--- config.mk ---
export PLATFORM = asap7
export DESIGN_NAME = note_decoder
export DESIGN_NICKNAME = d
export VERILOG_FILES = /design/src/rtl/note_pkg.sv /design/src/rtl/note_decoder_period_classifier.sv /design/src/rtl/note_decoder.sv
export SDC_FILE = /design/constraint.sdc
export NUM_CORES = 1
export LEC_CHECK = 0
export ABC_CLOCK_PERIOD_IN_PS = 590
export BUFFER_PORTS_ARGS = -buffer_cell BUFx4_ASAP7_75t_R
export CORE_MARGIN = 1.5
export CORE_UTILIZATION = 60
export CORNER = TC
export CTS_BUF_LIST = BUFx4_ASAP7_75t_R BUFx8_ASAP7_75t_R BUFx16f_ASAP7_75t_R
export DETAILED_ROUTE_END_ITERATION = 16
export HOLD_SLACK_MARGIN = 12.0
export PLACE_DENSITY = 0.79
export REMOVE_ABC_BUFFERS = 1
export SLEW_MARGIN = 20
export SYNTH_ARGS = -nofsm -noshare
export SYNTH_HDL_FRONTEND = slang
export SYNTH_SLANG_ARGS = --single-unit
export TNS_END_PERCENT = 1
--- constraint.sdc ---
# times in ps, capacitances in fF
create_clock -name clk -period 590 [get_ports clk]
set_input_delay 118 -clock clk [delete_from_list [all_inputs] [get_ports clk]]
set_output_delay 118 -clock clk [all_outputs]
set_load 0.5 [all_outputs]
--- src/rtl/note_pkg.sv ---
// Shared constants and types for the note decoder: period table, counter
// sizing, note codes and the window test used by the classifier.
package note_pkg;

    localparam int unsigned CNT_W     = 17;
    localparam int unsigned NUM_NOTES = 12;
    localparam int unsigned TOL_SHIFT = 6;

    localparam logic [CNT_W-1:0] CNT_MAX = {CNT_W{1'b1}};

    typedef enum logic [3:0] {
        DO4       = 4'd0,
        DO_S4     = 4'd1,
        RE4       = 4'd2,
        RE_S4     = 4'd3,
        MI4       = 4'd4,
        FA4       = 4'd5,
        FA_S4     = 4'd6,
        SOL4      = 4'd7,
        SOL_S4    = 4'd8,
        LA4       = 4'd9,
        LA_S4     = 4'd10,
        SI4       = 4'd11,
        NOTE_NONE = 4'hF
    } note_e;

    typedef enum logic [1:0] {
        SILENCIO = 2'd0,
        PRIMER   = 2'd1,
        MIDIENDO = 2'd2
    } state_t;

    // Nominal periods in clk cycles at 25 MHz, index = note code.
    localparam logic [CNT_W-1:0] NOTE_PERIOD [NUM_NOTES] = '{
        17'd95555, 17'd90194, 17'd85133, 17'd80352,
        17'd75843, 17'd71586, 17'd67569, 17'd63776,
        17'd60197, 17'd56818, 17'd53630, 17'd50620
    };

    // True when per lies within nominal +/- (nominal >> TOL_SHIFT); bounds never exceed CNT_MAX.
    function automatic logic in_window(input logic [CNT_W-1:0] per,
                                       input logic [CNT_W-1:0] nominal);
        logic [CNT_W-1:0] tol;
        tol = nominal >> TOL_SHIFT;
        return (per >= (nominal - tol)) && (per <= (nominal + tol));
    endfunction

endpackage

--- src/rtl/note_decoder_period_classifier.sv ---
// Maps a measured period onto a note code; lowest matching index wins,
// NOTE_NONE when no window contains the period.
module period_classifier
    import note_pkg::*;
(
    input  logic [CNT_W-1:0] per,
    output logic [3:0]       clase
);

    logic [NUM_NOTES-1:0] w_hit;

    for (genvar k = 0; k < NUM_NOTES; k++) begin : g_win
        assign w_hit[k] = in_window(per, NOTE_PERIOD[k]);
    end

    // Walk from the highest index down so the lowest hit is written last.
    always_comb begin
        clase = NOTE_NONE;
        for (int k = int'(NUM_NOTES) - 1; k >= 0; k--) begin
            if (w_hit[4'(k)]) begin
                clase = 4'(k);
            end
        end
    end

endmodule

--- src/rtl/note_decoder.sv ---
// Measures the period of an asynchronous square wave and reports the matching
// 4th-octave note once two consecutive periods agree.
module note_decoder
    import note_pkg::*;
#(
    parameter int unsigned CLK_HZ = 25000000
) (
    input  logic       clk,
    input  logic       rst,
    input  logic       onda,
    output logic [3:0] nota,
    output logic       valida,
    output logic       fuera_rango
);

    // The period table is only meaningful at the nominal clock; never confirm otherwise.
    localparam logic TABLE_OK = (CLK_HZ == 32'd25000000);

    logic             r_sync1;
    logic             r_sync2;
    logic             r_hist;
    logic             r_edge;
    state_t           r_state;
    logic [CNT_W-1:0] r_per_cnt;
    logic [3:0]       r_cand;
    logic [3:0]       r_nota;
    logic             r_valida;
    logic             r_fuera;

    logic             w_pulse;
    logic             w_sat;
    logic [3:0]       w_clase;

    assign w_pulse = r_sync2 & ~r_hist;
    assign w_sat   = (r_per_cnt == CNT_MAX);

    // Synchronizer, history flop and registered edge pulse.
    always_ff @(posedge clk or posedge rst) begin
        if (rst) begin
            r_sync1 <= 1'b0;
            r_sync2 <= 1'b0;
            r_hist  <= 1'b0;
            r_edge  <= 1'b0;
        end else begin
            r_sync1 <= onda;
            r_sync2 <= r_sync1;
            r_hist  <= r_sync2;
            r_edge  <= w_pulse;
        end
    end

    period_classifier u_classifier (
        .per   (r_per_cnt),
        .clase (w_clase)
    );

    // Period counter, measurement FSM and output registers.
    always_ff @(posedge clk or posedge rst) begin
        if (rst) begin
            r_state   <= SILENCIO;
            r_per_cnt <= '0;
            r_cand    <= NOTE_NONE;
            r_nota    <= 4'd0;
            r_valida  <= 1'b0;
            r_fuera   <= 1'b0;
        end else begin
            case (r_state)
                SILENCIO: begin
                    if (r_edge) begin
                        r_per_cnt <= CNT_W'(1);
                        r_state   <= PRIMER;
                    end
                end
                PRIMER, MIDIENDO: begin
                    // An edge takes priority over saturation; a saturated count classifies as none.
                    if (r_edge) begin
                        r_per_cnt <= CNT_W'(1);
                        r_cand    <= w_clase;
                        r_state   <= MIDIENDO;
                        if (w_clase == NOTE_NONE) begin
                            r_fuera  <= 1'b1;
                            r_valida <= 1'b0;
                        end else if ((r_state == MIDIENDO) && (w_clase == r_cand)) begin
                            r_nota   <= w_clase;
                            r_valida <= TABLE_OK;
                            r_fuera  <= 1'b0;
                        end
                    end else if (w_sat) begin
                        r_state  <= SILENCIO;
                        r_valida <= 1'b0;
                        r_fuera  <= 1'b0;
                    end else begin
                        r_per_cnt <= r_per_cnt + CNT_W'(1);
                    end
                end
                default: begin
                    r_state <= SILENCIO;
                end
            endcase
        end
    end

    assign nota        = r_nota;
    assign valida      = r_valida;
    assign fuera_rango = r_fuera;

endmodule

==> results of run 1 <==
-- worst paths after layout --
kind	from	end	slack, ps	cells after the start
hold / removal	r_sync1	r_sync2	46	1
setup / recovery	r_per_cnt[7]	r_per_cnt[9]	112	9
hold reg to reg	r_sync1	r_sync2	46	1
setup reg to reg	r_per_cnt[7]	r_per_cnt[9]	112	9
min in group asynchronous	rst	r_per_cnt[2]	118	2
max in group asynchronous	rst	r_per_cnt[11]	372	3
-- metal layers --
layer  global-route usage (%)  share of wire, %
M2                       17.0                34
M6                          0                 0
M7                          0                 0
M4                       2.11                11
M3                       17.0                54
M5                       1.51               1.5
-- state kept, by name (all words and copies together), names as in the netlist --
| signal | cells |
|---|---|
| nota | 4 |
| r_per_cnt | 17 |
| fuera_rango | 1 |
| r_state | 2 |
| valida | 1 |
| r_sync2 | 1 |
| r_sync1 | 1 |
| r_cand | 4 |
| r_hist | 1 |
| r_edge | 1 |
-- power groups by stage --
stage                     combinational [mW]  clock [mW]  sequential, mW
after floorplan                       0.0683           0          0.0805
after global placement                0.0830           0          0.0775
after detailed placement              0.0841           0          0.0777
after CTS                             0.0844      0.0415          0.0762
after global routing                  0.0892      0.0443          0.0771
final                                 0.0849      0.0409          0.0762
-- cell families after synthesis --
group / count (synthesis) / share of synthesized area [%]
and+or+nand+nor: 150 / 35.8
AOI/OAI and AO/OA: 77 / 22.0
buffers and inverters: 50 / 7.47
DFF: 33 / 31.4
xor gates and xnor gates: 8 / 3.26
other: 1 / 0.110
-- critical path: cells and delay by family, from the launching register on --
kind	cells	cell delay, ps
XOR/XNOR	1	23
flip-flops	1	112
AO/OA/AOI/OAI	1	40
AND/OR/NAND/NOR	7	286
-- placed cells by master (no fill, tap or decap), drive strengths merged --
master / count
TIEHI: 33
OA222: 1
AOI22: 1
AND3: 25
XNOR2: 5
DFFASRHQN: 33
AND4: 14
INV: 31
BUF: 18
NAND3: 3
OR3: 14
OA211: 4
OA21: 12
OR5: 10
AOI21: 12
OA33: 1
XOR2: 3
OAI22: 1
AOI211: 2
NOR2: 16
NAND2: 21
OAI21: 12
AO32: 3
OR4: 5
AO21: 22
OR2: 14
OA22: 1
AND2: 19
OA31: 2
AND5: 9
AO221: 3
-- layout make-up --
class / instances / area (µm²) / area share [%]
Inverter: 28 / 1.22 / 2.84
Clock inverter: 3 / 0.204 / 0.473
Timing Repair Buffer: 13 / 1.25 / 2.91
Multi-Input combinational cell: 235 / 24.3 / 56.3
Tap cell: 58 / 1.69 / 3.92
Clock buffer: 5 / 0.510 / 1.18
Tie cell: 33 / 1.44 / 3.35
Sequential cell: 33 / 12.5 / 29.0
-- metrics by stage --
| stage | cell area, µm² | setup slack [ps] |
|---|---|---|
| final | 43.1 | 112 |
| after floorplan | 39.5 | 137 |
| after detailed placement | 42.4 | 117 |
| after global routing | 43.1 | 100 |
| after CTS | 43.1 | 114 |
| after global placement | 42.4 | 126 |
==> run summary, run 1 <==
YS warnings - 1
Clk sinks - 33
Power, Total - 202 µW
Seq/Total Area, Yosys - 31.4%
DRC viols - 0
Fin cells - 408
Post-route minimum period - 478 ps
First-pass GRT wire length - 1280 µm
Synth cell types - 37
Routed M2 length - 265 µm
Most common cell in the synthesized netlist - DFFASRHQNx1
Mapped Area - 39.8 µm²
Site Rows - 29
Critical Path End Type - register
Crit-path cells - OR5x1 > OR3x1 > OR5x1 > AOI21x1 > OR4x2 > OR3x2 > OR2x2 > XNOR2x1 > AND2x4
HPWL after detailed placement - 600 µm
Status - completed
M3 wire length - 420 µm
GRT Resource Usage Total - 7.82%
Die height - 11.1 µm
PwrDens - 4680 nW/µm²
CTS Buffer Depth - 2
# IOs - 9
P_int - 119 µW
Req. time, crit path - 631 ps
Vias in the first global route - 2742
Psw - 83.2 µW
Top post-synthesis cells by count - DFFASRHQNx1 (33), INVx1 (28), AND3x1 (25)
NumNets Final - 352
Period utilisation layout - 81.1%
Ys flop type - DFFASRHQNx1
Switching Share - 41.2%
CTS clk-pin slew, worst paths - 22 ps
Peak VDD IR - 0.00160 V
Synth top area cells - DFFASRHQNx1 (31%), AND3x1 (5.5%), AO21x1 (4.8%)
Cells after Synth - 319
Final Util - 68.0%
Final Hold Viols - 0
Share of post-route cells with drive strength above 1 - 24.0%
Least-Margin Pin Slew - 225 ps
Routed vias/inst - 7.55
Pin count of the biggest net entering global routing - 26
Clock share of power - 20.2%
Post-Place Cells - 400
Seq pwr share - 37.7%
Setup Crit Path Kind - reg -> reg
Post-CTS resize count - 0
Final setup fails - 0
Post-DRT Antenna Nets - 0
M4 wire len - 87 µm
Slew headroom - 29.6%
Crit path DAT - 520 ps
P&R area growth vs syn - 8.31%
Largest stage delay, worst path - 112 ps
I/O Buffers - 8
CTS HTree Levels - 2
GRT overflow - 0
Core area - 63.4 µm²
Ys async rst share - 100%
GP Congestion - 0.559
Vias - 3081
DRT Pass-1 Iters - 4
#FFs+latches synth - 33
Leakage Power - 35.0 nW
1st-iter DRT viols - 131
Hold Path Class - reg -> reg
Routed wire per std cell - 1.92 µm
CP max FO - 16
Slowest stage cell, crit path - DFFASRHQNx1
CTS Hold Bufs - 0
Maxcap violations - 0
Die width - 11.1 µm
TritonCTS Buffers - 5
Area leader, netlist - DFFASRHQNx1
Die area - 124 µm²
Worst Skew - 3.40 ps
F_max - 2090 MHz
Syn avg cell area - 0.125 µm²
Filler cell count - 354
Worst path most repeated cell - OR5x1
Setup TNS - 0 ps
Type of origin of the critical path - register
CTS root buf - BUFx4
CTS tree - built
Antenna Cells - 0
Post-CTS setup buffer count - 0
Yosys top cell area share - 31.4%
Hold Slack - 46.2 ps
Initial Utilization - 62.8%
Max-slew violations - 0
Routed WL - 785 µm
RSZ-0062 raised after global routing - no
Logic pwr share - 42.0%
Latest clock arrival within the worst-skew pair - 55 ps
Power figures use the tool's default switching activity.
==> run 2: changes to the inputs <==
--- a/config.mk
+++ b/config.mk
@@ -5,7 +5,7 @@
 export SDC_FILE = /design/constraint.sdc
 export NUM_CORES = 1
 export LEC_CHECK = 0
-export ABC_CLOCK_PERIOD_IN_PS = 590
+export ABC_CLOCK_PERIOD_IN_PS = 470
 export BUFFER_PORTS_ARGS = -buffer_cell BUFx4_ASAP7_75t_R
 export CORE_MARGIN = 1.5
 export CORE_UTILIZATION = 60
==> constraint.sdc (replaced) <==
# times in ps, capacitances in fF
create_clock -name clk -period 470 [get_ports clk]
set_input_delay 94 -clock clk [delete_from_list [all_inputs] [get_ports clk]]
set_output_delay 94 -clock clk [all_outputs]
set_load 0.5 [all_outputs]
==> run summary, run 2 (same netlist as run 1, synthesis figures left out) <==
Most frequent cells in the layout - DFFASRHQNx1 (33), TIEHIx1 (33), INVx1 (28) (unchanged)
Register-to-register setup slack - 26 ps (was 112 ps)
Antenna Cells - 0 (unchanged)
Filler cell count - 353 (was 354)
Share of post-route cells with drive strength above 1 - 27.3% (was 24.0%)
I/O Buffers - 8 (unchanged)
Worst Skew - 3.45 ps (was 3.40 ps)
Crit-path cells - BUFx6f > OA31x2 > OR5x1 > OAI21x1 > AO21x1 > AND4x1 > XNOR2x2 > AO21x1 > NOR2x1 > OA21x2 (was OR5x1 > OR3x1 > OR5x1 > AOI21x1 > OR4x2 > OR3x2 > OR2x2 > XNOR2x1 > AND2x4)
Latest clock arrival within the worst-skew pair - 56 ps (was 55 ps)
Die area - 124 µm² (unchanged)
Largest stage delay, worst path - 81 ps (was 112 ps)
Routed wire per std cell - 1.87 µm (was 1.92 µm)
Worst reg2reg endpoint - nota[0] (was r_per_cnt[9])
GRT overflow - 0 (unchanged)
# IOs - 9 (unchanged)
Reg2reg path depth - 10 (was 9)
Core area - 63.4 µm² (unchanged)
Critical Path End Type - register (unchanged)
Power, Total - 261 µW (was 202 µW)
Site Rows - 29 (unchanged)
Post-CTS resize count - 0 (unchanged)
HP Start - onda (was r_sync1)
P&R area growth vs syn - 12.0% (was 8.31%)
Hold Crit Endpoint - r_sync1 (was r_sync2)
GRT Resource Usage Total - 8.07% (was 7.82%)
Setup TNS - 0 ps (unchanged)
Leakage Power - 38.2 nW (was 35.0 nW)
Worst path bufs/invs - 1 (was 0)
Slowest stage cell, crit path - DFFASRHQNx1 (unchanged)
Clk sinks - 33 (unchanged)
CTS Buffer Depth - 2 (unchanged)
TritonCTS Buffers - 5 (unchanged)
CTS tree - built (unchanged)
Crit path DAT - 483 ps (was 520 ps)
RSZ-0062 raised after global routing - no (unchanged)
Worst path most repeated cell - AO21x1 (was OR5x1)
Die width - 11.1 µm (unchanged)
Least-Margin Pin Slew - 133 ps (was 225 ps)
Top delay family on crit path - simple AND/OR/NAND/NOR gates (unchanged)
Hold path cells - 1 (unchanged)
HPWL after detailed placement - 626 µm (was 600 µm)
Post-CTS setup buffer count - 0 (unchanged)
Post-route minimum period - 444 ps (was 478 ps)
Pin count of the biggest net entering global routing - 22 (was 26)
Max reg flops - 17 (unchanged)
Final Hold Viols - 0 (unchanged)
CTS Hold Bufs - 0 (unchanged)
CTS root buf - BUFx4 (unchanged)
Routed WL - 793 µm (was 785 µm)
GP Congestion - 0.556 (was 0.559)
PwrDens - 5850 nW/µm² (was 4680 nW/µm²)
Maxcap violations - 0 (unchanged)
Final setup fails - 0 (unchanged)
Top reg by flops - r_per_cnt (unchanged)
Hold Path Class - in -> reg (was reg -> reg)
1st-iter DRT viols - 82 (was 131)
Type of origin of the critical path - register (unchanged)
Status - completed (unchanged)
CTS clk-pin slew, worst paths - 23 ps (was 22 ps)
FF-to-FF Start - r_per_cnt[7] (unchanged)
Peak VDD IR - 0.00198 V (was 0.00160 V)
CTS HTree Levels - 2 (unchanged)
Routed vias/inst - 7.30 (was 7.55)
CP max FO - 12 (was 16)
Post-DRT Antenna Nets - 0 (unchanged)
NumNets Final - 368 (was 352)
Die height - 11.1 µm (unchanged)
Initial Utilization - 62.8% (unchanged)
DRC viols - 0 (unchanged)
Vias - 3096 (was 3081)
Vias in the first global route - 2807 (was 2742)
Slew headroom - 58.5% (was 29.6%)
Req. time, crit path - 509 ps (was 631 ps)
Setup Crit Path Kind - reg -> reg (unchanged)
Period utilisation layout - 94.4% (was 81.1%)
First-pass GRT wire length - 1330 µm (was 1280 µm)
DRT Pass-1 Iters - 4 (unchanged)
Max-slew violations - 0 (unchanged)
F_max - 2250 MHz (was 2090 MHz)
## run 2: cell types whose count changed in the layout (fill, tap and decap cells not counted), sizes merged
cell  before  now
BUF       18   34
## run 2: cell type report
class,count,area (µm²),share of cell area [%]
multi-input cells,235,24.3,54.5
inverters,28,1.22,2.75
flip-flops and latches,33,12.5,28.0
clock inverters,3,0.204,0.458
well taps,58,1.69,3.79
clock buffers,5,0.510,1.14
tie cells,33,1.44,3.24
repair buffers,29,2.71,6.08
## run 2: where the power goes
part | internal, mW | switching [mW] | leakage (nW) | total, mW
Clock | 0.0213 | 0.0306 | 0.801 | 0.0519
Sequential | 0.0772 | 0.0123 | 5.15 | 0.0895
Combinational | 0.0562 | 0.0634 | 32.2 | 0.120
Total | 0.155 | 0.106 | 38.2 | 0.261
## run 2: worst max path at each step
| stage | from | to | slack, ps | cells past startpoint |
|---|---|---|---|---|
| after CTS | r_per_cnt[7] | nota[0] | 30 | 10 |
| after global routing | r_per_cnt[6] | nota[0] | 18 | 10 |
| after global placement | r_per_cnt[6] | nota[0] | 43 | 10 |
| after floorplan | r_per_cnt[8] | nota[0] | 17 | 9 |
| final | r_per_cnt[7] | nota[0] | 26 | 10 |
| after detailed placement | r_per_cnt[7] | nota[0] | 36 | 10 |
## run 2: per-stage QoR
stage	worst slack (ps)	cell area [µm²]	hold slack (ps)	std cells	util, %
final	26.2	44.6	43.9	424	70.3
after global routing	17.7	44.6	40.5	424	70.3
after CTS	30.2	44.6	43.7	424	70.3
after detailed placement	36.3	43.9	47.0	416	69.2
after global placement	42.9	43.9	46.8	416	69.2
after floorplan	17.1	39.5	46.6	329	-
## run 2: per-layer routing
layer / up-vias / part of all wire, % / wire (µm) / global-route usage, %
M1: 1205 / - / - / -
M6: 0 / 0 / 0 / 0
M7: - / 0 / 0 / 0
M3: 182 / 53 / 424 / 17.7
M4: 13 / 9.8 / 78 / 2.08
M2: 1696 / 35 / 276 / 17.5
M5: 0 / 1.6 / 13 / 1.54
## run 2: worst reg2reg max path, stage delays in order (launching register included)
cell,delay (ps)
DFFASRHQNx1,81
BUFx6f,35
OA31x2,28
OR5x1,57
OAI21x1,17
AO21x1,24
AND4x1,49
XNOR2x2,42
AO21x1,35
NOR2x1,30
OA21x2,29
==> run 3: changes to the inputs <==
--- a/config.mk
+++ b/config.mk
@@ -15,7 +15,7 @@
 export HOLD_SLACK_MARGIN = 12.0
 export PLACE_DENSITY = 0.79
 export REMOVE_ABC_BUFFERS = 1
-export SLEW_MARGIN = 20
+export SLEW_MARGIN = 25
 export SYNTH_ARGS = -nofsm -noshare
 export SYNTH_HDL_FRONTEND = slang
 export SYNTH_SLANG_ARGS = --single-unit
==> constraint.sdc (replaced) <==
# times in ps, capacitances in fF
create_clock -name clk -period 470 [get_ports clk]
set_input_delay 23.5 -clock clk [delete_from_list [all_inputs] [get_ports clk]]
set_output_delay 23.5 -clock clk [all_outputs]
set_load 0.5 [all_outputs]
==> run summary, run 3 (same netlist as run 1, synthesis figures left out) <==
Status - completed (unchanged)
Die width - 11.1 µm (unchanged)
Routed M2 length - 273 µm (was 276 µm)
Latest clock arrival within the worst-skew pair - 56 ps (about the same)
Max reg flops - 17 (unchanged)
Initial Utilization - 62.8% (unchanged)
DRT Pass-1 Iters - 4 (unchanged)
Post-place setup slack - 41.3 ps (was 36.3 ps)
CTS tree - built (unchanged)
Setup Crit Path Kind - reg -> reg (unchanged)
Site Rows - 29 (unchanged)
Die area - 124 µm² (unchanged)
CTS clk-pin slew, worst paths - 21 ps (was 23 ps)
Period utilisation layout - 92.9% (was 94.4%)
RSZ-0062 raised after global routing - no (unchanged)
Max-slew violations - 0 (unchanged)
Post-CTS setup buffer count - 0 (unchanged)
NumNets Final - 373 (was 368)
CTS root buf - BUFx4 (unchanged)
Type of origin of the critical path - register (unchanged)
Antenna Cells - 0 (unchanged)
Worst reg2reg endpoint - nota[0] (unchanged)
Crit path DAT - 475 ps (was 483 ps)
Hold Slack - 24.9 ps (was 43.9 ps)
Register Area - 12.5 µm² (unchanged)
First-pass GRT wire length - 1310 µm (was 1330 µm)
P&R area growth vs syn - 13.2% (was 12.0%)
Routed wire per std cell - 1.82 µm (was 1.87 µm)
Pin count of the biggest net entering global routing - 25 (was 22)
Slew headroom - 30.7% (was 58.5%)
Hold path cells - 4 (was 1)
Die height - 11.1 µm (unchanged)
Reg2reg path depth - 10 (unchanged)
1st-iter DRT viols - 79 (was 82)
Post-DP Area - 44.0 µm² (was 43.9 µm²)
Final Hold Viols - 0 (unchanged)
Top reg by flops - r_per_cnt (unchanged)
Vias - 3155 (was 3096)
Leakage Power - 38.8 nW (was 38.2 nW)
Setup TNS - 0 ps (unchanged)
GRT overflow - 0 (unchanged)
Filler cell count - 342 (was 353)
Least-Margin Pin Slew - 222 ps (was 133 ps)
Share of post-route cells with drive strength above 1 - 28.3% (was 27.3%)
M3 wire length - 416 µm (was 424 µm)
I/O Buffers - 8 (unchanged)
Most frequent cells in the layout - DFFASRHQNx1 (33), TIEHIx1 (33), INVx1 (28) (unchanged)
Critical Path End Type - register (unchanged)
Peak VDD IR - 0.00142 V (was 0.00198 V)
Final setup fails - 0 (unchanged)
CTS Buffer Depth - 2 (unchanged)
F_max - 2290 MHz (was 2250 MHz)
Hold Path Class - in -> reg (unchanged)
Post-route minimum period - 437 ps (was 444 ps)
GP Congestion - 0.541 (was 0.556)
Hold Crit Endpoint - r_sync1 (unchanged)
Cell area after layout - 45.1 µm² (was 44.6 µm²)
Post-DRT Antenna Nets - 0 (unchanged)
CP max FO - 9 (was 12)
Worst Skew - 3.99 ps (was 3.45 ps)
CTS HTree Levels - 2 (unchanged)
TritonCTS Buffers - 5 (unchanged)
Register-to-register setup slack - 33 ps (was 26 ps)
HP Start - onda (unchanged)
M4 wire len - 79 µm (was 78 µm)
# IOs - 9 (unchanged)
PwrDens - 5980 nW/µm² (was 5850 nW/µm²)
FF-to-FF Start - r_per_cnt[4] (was r_per_cnt[7])
Multi-input gate area - 24.3 µm² (unchanged)
Clk sinks - 33 (unchanged)
Vias in the first global route - 2854 (was 2807)
Maxcap violations - 0 (unchanged)
DRC viols - 0 (unchanged)
Routed WL - 782 µm (was 793 µm)
Final Worst Setup Slack - 33.4 ps (was 26.2 ps)
Core area - 63.4 µm² (unchanged)
HPWL after detailed placement - 612 µm (was 626 µm)
Req. time, crit path - 509 ps (about the same)
GRT Resource Usage Total - 7.99% (was 8.07%)
Routed vias/inst - 7.35 (was 7.30)
## run 3: cell count changes in the layout (fill, tap and decap cells not counted), sizes merged
cell	delta
BUF	+7
INV	-2
## run 3: worst max-delay path: stages, from the launching register on
cell and delay, ps:
DFFASRHQNx1 85, BUFx3 40, AND4x1 37, AND2x2 24
AO21x1 18, AND5x1 49, AOI211x1 27, AO21x1 36
AO221x1 42, NOR2x1 28, OA21x2 29
## run 3: repair_timing
item                                   CTS  global route
resized for setup                        0             0
endpoints found under the hold margin    1             0
hold buffers                             3             0
## run 3: cell type report
type	count	area share, %
inverter	28	2.72
timing repair buffer	34	6.76
tie	33	3.20
tap	58	3.75
clock inverter	1	0.162
clock buffer	7	1.75
multi-input combinational	235	53.9
sequential	33	27.7
## run 3: where the power goes
group / total [mW] / internal, mW / switching [mW]
logic: 0.114 / 0.0565 / 0.0571
registers: 0.0957 / 0.0773 / 0.0184
clock network: 0.0603 / 0.0309 / 0.0294
total: 0.270 / 0.165 / 0.105
## run 3: per-layer routing
layer	global-route usage, %	part of all wire [%]	up-vias
M1	-	-	1216
M2	17.2	35	1705
M3	17.5	53	209
M4	2.01	10	23
M5	1.54	1.7	2
M6	0	0	0
M7	0	0	-
## run 3: worst max path at each step
stage | from | endpoint | slack [ps] | depth (start not counted)
2_1_floorplan | r_per_cnt[8] | nota[0] | 17 | 9
3_3_place_gp | r_per_cnt[4] | nota[0] | 46 | 10
3_5_place_dp | r_per_cnt[4] | nota[0] | 41 | 10
4_1_cts | r_per_cnt[4] | nota[0] | 37 | 10
5_1_grt | r_per_cnt[4] | nota[0] | 20 | 10
6_report | r_per_cnt[4] | nota[0] | 33 | 10
## run 3: stage by stage
| step | total power, mW | util, % | cells |
|---|---|---|---|
| detailed placement | 0.210 | 69.4 | 418 |
| CTS | 0.270 | 71.1 | 429 |
| finish | 0.270 | 71.1 | 429 |
| floorplan | 0.187 | - | 329 |
| global route | 0.280 | 71.1 | 429 |
| global placement | 0.209 | 69.4 | 418 |
